<file path="config.mk">
export PLATFORM = asap7
export DESIGN_NAME = step_pulse_gen
export DESIGN_NICKNAME = d
export VERILOG_FILES = /design/src/rtl/step_pulse_gen.sv
export SDC_FILE = /design/constraint.sdc
export NUM_CORES = 1
export LEC_CHECK = 0
export BUFFER_PORTS_ARGS = -buffer_cell BUFx2_ASAP7_75t_R
export CAP_MARGIN = 25
export CORE_MARGIN = 0.5
export CORE_UTILIZATION = 50
export CORNER = TC
export DETAILED_ROUTE_END_ITERATION = 16
export MAX_ROUTING_LAYER = M5
export PLACE_DENSITY = 0.72
export SLEW_MARGIN = 10
export SYNTH_ARGS = -nofsm -noshare
export SYNTH_HDL_FRONTEND = slang
export SYNTH_SLANG_ARGS = --single-unit
</file>
<file path="constraint.sdc">
# times in ps, capacitances in fF
create_clock -name CLK -period 500 [get_ports CLK]
set_input_delay 75 -clock CLK [delete_from_list [all_inputs] [get_ports CLK]]
set_output_delay 75 -clock CLK [all_outputs]
set_load 1 [all_outputs]
</file>
<file path="src/rtl/step_pulse_gen.sv">
// step_pulse_gen: STEP/DIR generator with a trapezoidal period profile,
// a direction-setup delay before the first step, and a wrapping position count.
module step_pulse_gen #(
    parameter int              PW         = 16,
    parameter logic [PW-1:0]   MAX_PERIOD = 16'd20000,
    parameter logic [PW-1:0]   MIN_PERIOD = 16'd2000,
    parameter logic [PW-1:0]   ACC_STEP   = 16'd100,
    parameter logic [PW-1:0]   PULSE_W    = 16'd50,
    parameter logic [PW-1:0]   DIR_SETUP  = 16'd20
) (
    input  logic        CLK,
    input  logic        RSTn,
    input  logic        en,
    input  logic        dir,
    output logic        step,
    output logic        dir_out,
    output logic        busy,
    output logic        at_speed,
    output logic [15:0] pos
);
    localparam logic [1:0] IDLE  = 2'd0;
    localparam logic [1:0] SETUP = 2'd1;
    localparam logic [1:0] PULSE = 2'd2;
    localparam logic [1:0] GAP   = 2'd3;
    localparam logic [PW-1:0] SETUP_LAST = DIR_SETUP - 1'b1;
    localparam logic [PW-1:0] PULSE_LAST = PULSE_W - 1'b1;
    localparam logic [PW:0]   MAX_X      = {1'b0, MAX_PERIOD};
    localparam logic [PW:0]   ACC_FLOOR  = {1'b0, MIN_PERIOD} + {1'b0, ACC_STEP};

    logic [1:0]    state_q, state_d;
    logic [PW-1:0] p_q, p_d, cnt_q, cnt_d;
    logic          step_q, step_d, dir_q, dir_d, busy_q, busy_d, at_speed_q, at_speed_d;
    logic [15:0]   pos_q, pos_d;
    logic          stop_req, rise;
    logic [PW:0]   p_up;

    always_comb begin
        stop_req = !en || (dir != dir_q);
        p_up     = {1'b0, p_q} + {1'b0, ACC_STEP};
        state_d  = state_q;
        p_d      = p_q;
        cnt_d    = cnt_q + 1'b1;
        step_d   = step_q;
        dir_d    = dir_q;
        rise     = 1'b0;
        case (state_q)
            IDLE: begin
                cnt_d = '0;
                if (en) begin
                    state_d = SETUP;
                    dir_d   = dir;
                    p_d     = MAX_PERIOD;
                end
            end
            SETUP: begin
                if (stop_req) state_d = IDLE;
                else if (cnt_q == SETUP_LAST) rise = 1'b1;
            end
            PULSE: begin
                if (cnt_q == PULSE_LAST) begin
                    state_d = GAP;
                    step_d  = 1'b0;
                end
            end
            default: begin
                // gap end lands exactly P cycles after the previous rise
                if (cnt_q == p_q - 1'b1) begin
                    if (!stop_req) begin
                        p_d  = ({1'b0, p_q} >= ACC_FLOOR) ? p_q - ACC_STEP : MIN_PERIOD;
                        rise = 1'b1;
                    end else if (p_up >= MAX_X) begin
                        state_d = IDLE;
                    end else begin
                        p_d  = p_up[PW-1:0];
                        rise = 1'b1;
                    end
                end
            end
        endcase
        if (rise) begin
            state_d = PULSE;
            step_d  = 1'b1;
            cnt_d   = '0;
        end
        pos_d      = rise ? (dir_q ? pos_q + 16'd1 : pos_q - 16'd1) : pos_q;
        busy_d     = state_d != IDLE;
        at_speed_d = (state_d == PULSE || state_d == GAP) && p_d == MIN_PERIOD;
    end

    always_ff @(posedge CLK or negedge RSTn) begin
        if (!RSTn) begin
            state_q    <= IDLE;
            p_q        <= MAX_PERIOD;
            cnt_q      <= '0;
            step_q     <= 1'b0;
            dir_q      <= 1'b1;
            busy_q     <= 1'b0;
            at_speed_q <= 1'b0;
            pos_q      <= '0;
        end else begin
            state_q    <= state_d;
            p_q        <= p_d;
            cnt_q      <= cnt_d;
            step_q     <= step_d;
            dir_q      <= dir_d;
            busy_q     <= busy_d;
            at_speed_q <= at_speed_d;
            pos_q      <= pos_d;
        end
    end

    assign step     = step_q;
    assign dir_out  = dir_q;
    assign busy     = busy_q;
    assign at_speed = at_speed_q;
    assign pos      = pos_q;
endmodule

</file>
==> results of run 1 <==
-- how the worst max path moves through the flow --
| stage | start | to | slack, ps |
|---|---|---|---|
| 3_3_place_gp | p_q[1]$_DFF_PN0_ | at_speed$_DFF_PN0_ | 15 |
| 5_1_grt | p_q[1]$_DFF_PN0_ | at_speed$_DFF_PN0_ | 0.7 |
| 2_1_floorplan | p_q[9]$_DFF_PN1_ | pos[11]$_DFFE_PN0P_ | 0.3 |
| 6_report | p_q[10]$_DFF_PN1_ | at_speed$_DFF_PN0_ | 7 |
| 4_1_cts | p_q[1]$_DFF_PN0_ | at_speed$_DFF_PN0_ | 7 |
| 3_5_place_dp | p_q[1]$_DFF_PN0_ | at_speed$_DFF_PN0_ | 11 |
-- layout make-up --
| class | instances | area share, % |
|---|---|---|
| multi-input combinational | 402 | 57.4 |
| tap | 86 | 3.18 |
| clock inverter | 1 | 0.148 |
| inverter | 53 | 2.94 |
| timing repair buffer | 60 | 6.45 |
| sequential | 54 | 26.0 |
| clock buffer | 7 | 0.961 |
| tie | 54 | 3.00 |
-- per-stage QoR --
step,hold WS (ps),power [µW]
after floorplan,48.3,152
after CTS,40.5,230
after detailed placement,58.8,161
after global routing,41.9,238
after global placement,57.7,160
final,37.9,229
-- kinds of logic after synthesis --
logic type | count (synthesis) | share of synthesized area [%]
and+or+nand+nor | 220 | 29.6
xor gates and xnor gates | 54 | 12.2
other | 1 | 0.0616
buffers and inverters | 89 | 7.39
AOI/OAI and AO/OA | 127 | 21.6
adders and majority gates | 1 | 0.288
DFF | 54 | 28.8
-- cell usage after synthesis, drive strengths merged, types with 9 or more instances --
library cell,count
NAND2,33
BUF,36
DFFASRHQN,54
INV,53
AND4,22
OA211,10
AO21,35
OA21,20
AND3,43
XNOR2,44
NOR2,25
AND2,24
OR4,17
OR2,13
AO221,9
AOI21,11
OAI21,14
XOR2,10
OR3,23
-- layer usage --
layer  up-vias  GRT usage, %
M7           -             -
M5           0          1.92
M6           0             -
M3         382          23.0
M4          33          3.20
M2        2996          28.6
M1        2040             -
-- power groups by stage --
stage          Clock (µW)  Combinational [µW]  Sequential, µW
2_1_floorplan           0                58.8            92.8
3_3_place_gp            0                66.1            94.0
3_5_place_dp            0                66.8            94.2
4_1_cts              72.2                66.9            91.1
5_1_grt              76.0                70.9            91.2
6_report             70.2                67.3            91.0
-- sequential cells by signal, summed over array words and instances (netlist names) --
signal	cells
busy	1
state_q	2
pos	16
dir_out	1
cnt_q	16
at_speed	1
p_q	16
step	1
-- timing repair --
item	4_1_cts	5_1_grt
setup buffers	0	1
gates resized for setup	0	1
endpoints found under the setup margin	0	1
==> results.ini, run 1 <==
[worst_setup_path]
cp-end-kind = flip-flop
crit_top_cell = AND4x1
r2r-start = p_q[10]$_DFF_PN1_
crit_buf_inv = 0
cp.depth = 10
slowest_delay_ps = 70
r2r_cells = 10
path_cells = AND4x1 > AND5x1 > XNOR2x2 > OR5x1 > OR5x2 > OR2x2 > AO221x1 > OAI21x1 > AND4x1 > AND4x2
rrSetupSlack_ps = 7
critPathRequiredTime_ps = 545
worstSetupStartpointType = flip-flop
cp.arrival_ps = 538
slowest_stage = OR5x2
crit_type = flip-flop to flip-flop
crit_path_max_fanout = 7
timing.rr.end = at_speed$_DFF_PN0_
crit_family = simple AND/OR/NAND/NOR gates

[drt]
drc = 0
first_iter_violations = 133
wirelength_mm = 1.52
dr.pass1.iters = 6
dr_wl_m4_um = 178
m2_length_um = 565
vias = 5451
top_layer = M5
viasPerCell = 7.60
wl_per_cell_um = 2.11
ant_nets = 0
routed-wl-m3_um = 743

[floorplanning]
coreArea_um2 = 137
die_h_um = 12.9
rows = 43
die_x_um = 12.9
top_level_ports = 24
die-area_um2 = 167
start_util_pct = 51.7

[clock_network]
worstSkewPairLatency_ps = 62
h-tree-depth = 2
hold_buffers = 0
cts_sinks = 54
numCtsBuffers = 5
cts_root_buf = BUFx4
cts.path.max_buffers = 2
clk_pin_slew_ps = 31
cts_tree = done

[placement]
dpl.hpwl_mm = 1.19
dpl_worst_slack_ps = 10.6
dp_cells = 708
placed_area_um2 = 77.9
place.gp.congestion = 0.699
placement.io_buffers = 23

[timing]
fmax_mhz = 2030
rsz0062_at_grt = no
worst_slew_pin_slew_ps = 186
skew_ps = 5.27
slew_headroom_pct = 42.0
period_share_pct = 98.6
min_period_ps = 493
fin_tns_setup_ps = 0
maxSlewViolCount = 0
setup_ws_ps = 6.95
setup_violations = 0
hold_viol_final = 0

[logic_synthesis]
synth_ff_type = DFFASRHQNx1
synth_cell_types = 40
ys_seq_area_share_pct = 28.8
synth_area_per_cell_um2 = 0.130
yosys_warnings = 1
async_flop_share_pct = 100
synth_area_leaders = DFFASRHQNx1, XNOR2x2, AND3x1
synth_top_area_share_pct = 28.8
syn_area_um2 = 71.0
postSynthCellCount = 546
yosysTopAreaCell = DFFASRHQNx1
ys_seq_elements = 54

[finish]
final_cell_mix = DFFASRHQNx1, TIEHIx1, INVx1
multiInputGateArea_um2 = 45.2
diodes = 0
n_fill_cell = 727
design_area_um2 = 78.9
final_util_pct = 57.4
layout.nets = 635
drive_above_1_share_pct = 32.3
synthToLayoutAreaGrowth_pct = 11.1
final_cells = 717
seq_area_um2 = 20.5

[global_route]
grt_pass1_wl_mm = 2.43
grt_max_degree = 38
grt_pass1_vias = 4876
grt-ovfl-total = 0
grt.total_usage_pct = 15.1

[power_and_ir_drop]
p_comb_share_pct = 29.5
p_seq_share_pct = 39.8
clkPwrFrac_pct = 30.7
switchingPower_uw = 85.4
p_int_uw = 143
vdd_drop_max_uv = 1610
switching_share_pct = 37.3
powerDensity_mw_per_mm2 = 2900
power.leakage_uw = 0.0726

[outcome]
status = completed

[run]
maxCapViolCount = 0

[min_path]
holdCritPathClass = primary input to async pin

No activity file was read; power rests on OpenSTA's default activity.
==> inputs of run 2 (changes only) <==
--- a/config.mk
+++ b/config.mk
@@ -13,6 +13,7 @@
 export DETAILED_ROUTE_END_ITERATION = 16
 export MAX_ROUTING_LAYER = M5
 export PLACE_DENSITY = 0.72
+export SETUP_SLACK_MARGIN = 20.0
 export SLEW_MARGIN = 10
 export SYNTH_ARGS = -nofsm -noshare
 export SYNTH_HDL_FRONTEND = slang
==> constraint.sdc (replaced) <==
# times in ps, capacitances in fF
create_clock -name CLK -period 500 [get_ports CLK]
set_input_delay 0 -clock CLK [delete_from_list [all_inputs] [get_ports CLK]]
set_output_delay 0 -clock CLK [all_outputs]
set_load 1 [all_outputs]
==> run 2 against run 1 <==
Register-to-register slack better by 7 ps; combinational power up 3%; critical path depth unchanged; highest routed layer unchanged; wire length up 4.7%; maximum frequency up 1.5%; clock power up 9.1%; total power up 3.6%.
==> results.ini, run 2 (synthesis results as in run 1) <==
[outcome]
status = completed

[clock_network]
cts.path.max_buffers = 2
clk_pin_slew_ps = 33
cts_root_buf = BUFx4
cts_tree = done
worstSkewPairLatency_ps = 63
h-tree-depth = 2
numCtsBuffers = 5
cts_sinks = 54

[run]
maxCapViolCount = 0

[floorplanning]
top_level_ports = 24
die-area_um2 = 167
die_x_um = 12.9
start_util_pct = 51.7
coreArea_um2 = 137
die_h_um = 12.9
rows = 43

[timing]
rsz0062_at_grt = yes
slew_headroom_pct = 57.6
maxSlewViolCount = 0
setup_violations = 0
min_period_ps = 486
skew_ps = 5.60
setup_ws_ps = 14.1
fin_tns_setup_ps = 0
worst_slew_pin_slew_ps = 136
period_share_pct = 97.2
fmax_mhz = 2060
hold_viol_final = 0

[finish]
n_fill_cell = 737
final_cell_mix = DFFASRHQNx1, TIEHIx1, INVx1
final_util_pct = 59.2
final_cells = 736
diodes = 0
layout.nets = 654
drive_above_1_share_pct = 34.9
synthToLayoutAreaGrowth_pct = 14.5
design_area_um2 = 81.3

[drt]
wl_per_cell_um = 2.15
wirelength_mm = 1.59
vias = 5653
drc = 0
m2_length_um = 591
routed-wl-m3_um = 773
top_layer = M5
ant_nets = 0
first_iter_violations = 172
viasPerCell = 7.68
dr_wl_m4_um = 192
dr.pass1.iters = 4

[worst_setup_path]
critPathRequiredTime_ps = 546
r2r_cells = 10
rrSetupSlack_ps = 14
worstSetupStartpointType = flip-flop
timing.rr.end = at_speed$_DFF_PN0_
crit_type = flip-flop to flip-flop
r2r-start = p_q[3]$_DFF_PN0_
cp.arrival_ps = 532
crit_path_max_fanout = 7
cp-end-kind = flip-flop

[power_and_ir_drop]
vdd_drop_max_uv = 2080
power.leakage_uw = 0.0765
powerDensity_mw_per_mm2 = 2910

[placement]
dpl.hpwl_mm = 1.17
placement.io_buffers = 23
dpl_worst_slack_ps = 15.8
dp_cells = 703
place.gp.congestion = 0.642
placed_area_um2 = 77.6

[global_route]
grt_max_degree = 30
grt_pass1_vias = 4835
grt-ovfl-total = 0
grt_pass1_wl_mm = 2.44
grt.total_usage_pct = 15.1

[min_path]
holdCritPathClass = primary input to async pin

-- run 2: critical path: stages (launching register included) --
cell and delay, ps:
DFFASRHQNx1 71, AND5x2 55, AND4x1 44, XNOR2x2 39, OR5x1 46, OR4x1 48
OA21x2 41, AOI22x1 24, AND3x1 32, AND4x1 31, AND4x2 36
-- run 2: per-stage QoR --
step | power [µW] | hold WS (ps)
floorplan | 152 | -26.7
global placement | 160 | 23.7
detailed placement | 160 | 25.9
CTS | 236 | 5.06
global route | 245 | 3.99
finish | 237 | 1.96
-- run 2: layer usage --
| metal | up-vias | GRT usage [%] |
|---|---|---|
| M1 | 2082 | - |
| M2 | 3142 | 29.4 |
| M3 | 398 | 22.8 |
| M4 | 31 | 2.42 |
| M5 | 0 | 2.13 |
| M6 | 0 | - |
| M7 | - | - |
-- run 2: repair_timing --
action                                 4_1_cts  5_1_grt
gates cloned                                 1        2
setup buffers                                6       10
endpoints found under the hold margin       26        0
gates resized for setup                      1        5
setup endpoints to repair                   19       13
pin swaps                                    3        9
hold buffers                                 6        0
-- run 2: cell type report --
cell class | count | area, µm² | share of cell area (%)
Clock inverter | 2 | 0.437 | 0.538
Clock buffer | 6 | 0.714 | 0.879
Tie cell | 54 | 2.36 | 2.91
Multi-Input combinational cell | 404 | 45.8 | 56.3
Sequential cell | 54 | 20.5 | 25.2
Tap cell | 86 | 2.51 | 3.09
Inverter | 53 | 2.32 | 2.85
Timing Repair Buffer | 77 | 6.69 | 8.24
-- run 2: power by group --
part	switching [µW]	internal [µW]
sequential	3.21	87.9
combinational	40.8	28.2
clock	46.9	29.7
total	91.0	146
-- run 2: worst max-delay path by stage --
| stage | slack, ps | depth (start not counted) | endpoint | from |
|---|---|---|---|---|
| CTS | 20 | 12 | at_speed$_DFF_PN0_ | p_q[1]$_DFF_PN0_ |
| detailed placement | 16 | 11 | cnt_q[8]$_DFF_PN0_ | p_q[10]$_DFF_PN1_ |
| floorplan | 15 | 13 | at_speed$_DFF_PN0_ | p_q[1]$_DFF_PN0_ |
| finish | 14 | 10 | at_speed$_DFF_PN0_ | p_q[3]$_DFF_PN0_ |
| global placement | 20 | 11 | at_speed$_DFF_PN0_ | p_q[1]$_DFF_PN0_ |
| global route | 9 | 11 | at_speed$_DFF_PN0_ | p_q[3]$_DFF_PN0_ |
==> inputs of run 3 (changes only) <==
--- a/config.mk
+++ b/config.mk
@@ -5,14 +5,14 @@
 export SDC_FILE = /design/constraint.sdc
 export NUM_CORES = 1
 export LEC_CHECK = 0
-export BUFFER_PORTS_ARGS = -buffer_cell BUFx2_ASAP7_75t_R
 export CAP_MARGIN = 25
 export CORE_MARGIN = 0.5
 export CORE_UTILIZATION = 50
 export CORNER = TC
 export DETAILED_ROUTE_END_ITERATION = 16
+export DONT_BUFFER_PORTS = 1
 export MAX_ROUTING_LAYER = M5
-export PLACE_DENSITY = 0.72
+export PLACE_DENSITY = 0.66
 export SETUP_SLACK_MARGIN = 20.0
 export SLEW_MARGIN = 10
 export SYNTH_ARGS = -nofsm -noshare
==> run 3 against run 2 <==
Critical path depth up 1; first-iteration DRC count down 13%; clock skew about the same; sequential cell count unchanged; cell count down 3.5%; largest cell class unchanged; highest routed layer unchanged.
==> results.ini, run 3 (synthesis results as in run 1) <==
[global_route]
grt-ovfl-total = 0
grt_max_degree = 55
grt_pass1_vias = 4834
grt_pass1_wl_mm = 2.52
grt.total_usage_pct = 15.9

[timing]
skew_ps = 5.63
worst_slew_pin_slew_ps = 115
rsz0062_at_grt = yes
period_share_pct = 98.6
min_period_ps = 493
hold_viol_final = 0
setup_violations = 0
maxSlewViolCount = 0
fmax_mhz = 2030
slew_headroom_pct = 64.2
fin_tns_setup_ps = 0
hold_slack_ps = 1.45

[worst_setup_path]
critPathRequiredTime_ps = 547
r2r-start = p_q[4]$_DFF_PN0_
worstSetupStartpointType = flip-flop
slowest_stage = DFFASRHQNx1
cp-end-kind = flip-flop
cp.arrival_ps = 540
path_cells = AND5x2 > AND5x1 > XNOR2x2 > OR5x1 > OR5x1 > BUFx6f > NOR2x2 > OA211x2 > AO21x1 > AND5x1 > AND4x2
crit_family = simple AND/OR/NAND/NOR gates
crit_buf_inv = 1
timing.rr.end = at_speed$_DFF_PN0_
crit_type = flip-flop to flip-flop
slowest_delay_ps = 76
r2r_cells = 11
crit_path_max_fanout = 6
rrSetupSlack_ps = 7

[clock_network]
numCtsBuffers = 5
h-tree-depth = 2
clk_pin_slew_ps = 35
cts.path.max_buffers = 2
worstSkewPairLatency_ps = 64
cts_root_buf = BUFx4
cts_tree = done
cts_sinks = 54

[finish]
final_cells = 710
layout.nets = 628
final_cell_mix = DFFASRHQNx1, TIEHIx1, INVx1
diodes = 0
final_util_pct = 57.5
drive_above_1_share_pct = 31.7
synthToLayoutAreaGrowth_pct = 11.3

[power_and_ir_drop]
p_total_uw = 235
p_seq_share_pct = 38.8
clkPwrFrac_pct = 31.0
switchingPower_uw = 94.6
p_int_uw = 140
vdd_drop_max_uv = 2090
switching_share_pct = 40.3
powerDensity_mw_per_mm2 = 2970
power.leakage_uw = 0.0723
p_comb_share_pct = 30.2

[floorplanning]
rows = 43
top_level_ports = 24
die-area_um2 = 167
die_x_um = 12.9
die_h_um = 12.9
start_util_pct = 51.7
coreArea_um2 = 137

[drt]
first_iter_violations = 150
m2_length_um = 629
wirelength_mm = 1.64
dr.pass1.iters = 4
wl_per_cell_um = 2.31
drc = 0
ant_nets = 0
viasPerCell = 7.69
routed-wl-m3_um = 813
dr_wl_m4_um = 170
vias = 5463

[outcome]
status = completed

[min_path]
holdCritPathClass = primary input to async pin

[placement]
place.gp.congestion = 0.606
placement.io_buffers = 0
dpl.hpwl_mm = 1.18
dp_cells = 682

[run]
maxCapViolCount = 0

run 3: changes by cell type in the layout (fill, tap and decap cells not counted), moves of 2 or more:
cell and change:
BUFx3 -7, BUFx2 -20, INVx5 +2, BUFx6f -2, BUFx8 +2
run 3: final cells by class:
cell class	count	area, µm²
tie	54	2.36
sequential	54	20.5
timing repair buffer	51	4.80
fill	768	58.3
multi-input combinational	404	45.7
tap	86	2.51
inverter	53	2.32
clock inverter	3	0.350
clock buffer	5	0.510
run 3: through the flow:
step,setup WS (ps),instance area (µm²)
after CTS,13.2,78.4
final,6.82,79.0
after floorplan,14.9,73.6
after detailed placement,9.41,76.0
after global routing,0.306,79.0
after global placement,15.8,76.0
run 3: power by group through the flow:
stage / Sequential (µW) / Combinational [µW] / Clock (µW)
2_1_floorplan: 92.8 / 59.1 / 0
3_3_place_gp: 94.3 / 63.8 / 0
3_5_place_dp: 94.4 / 64.3 / 0
4_1_cts: 91.2 / 70.5 / 74.0
5_1_grt: 91.3 / 74.3 / 78.0
6_report: 91.2 / 70.9 / 72.8
run 3: what timing repair did:
item                       4_1_cts  5_1_grt
pin swaps                        5        3
setup endpoints to repair        3       13
hold buffers                    10        0
hold endpoints to repair        60        0
setup buffers                    3        4
cloned                           3        0
run 3: metal layers:
layer | share of wire [%] | global-route usage, %
M5 | 1.5 | 1.82
M2 | 38 | 30.0
M6 | 0 | -
M3 | 50 | 24.8
M7 | 0 | -
M4 | 10 | 2.83
run 3: how the worst max path moves through the flow:
stage,from,to,cells after the start
2_1_floorplan,p_q[1]$_DFF_PN0_,at_speed$_DFF_PN0_,13
3_3_place_gp,p_q[1]$_DFF_PN0_,at_speed$_DFF_PN0_,12
3_5_place_dp,p_q[1]$_DFF_PN0_,at_speed$_DFF_PN0_,12
4_1_cts,p_q[3]$_DFF_PN0_,at_speed$_DFF_PN0_,11
5_1_grt,p_q[3]$_DFF_PN0_,at_speed$_DFF_PN0_,12
6_report,p_q[4]$_DFF_PN0_,at_speed$_DFF_PN0_,11
run 3: worst min-delay path, cell delays in order:
cell and delay (ps):
BUFx2 13, BUFx2 16, BUFx2 16, BUFx8 20, BUFx8 36
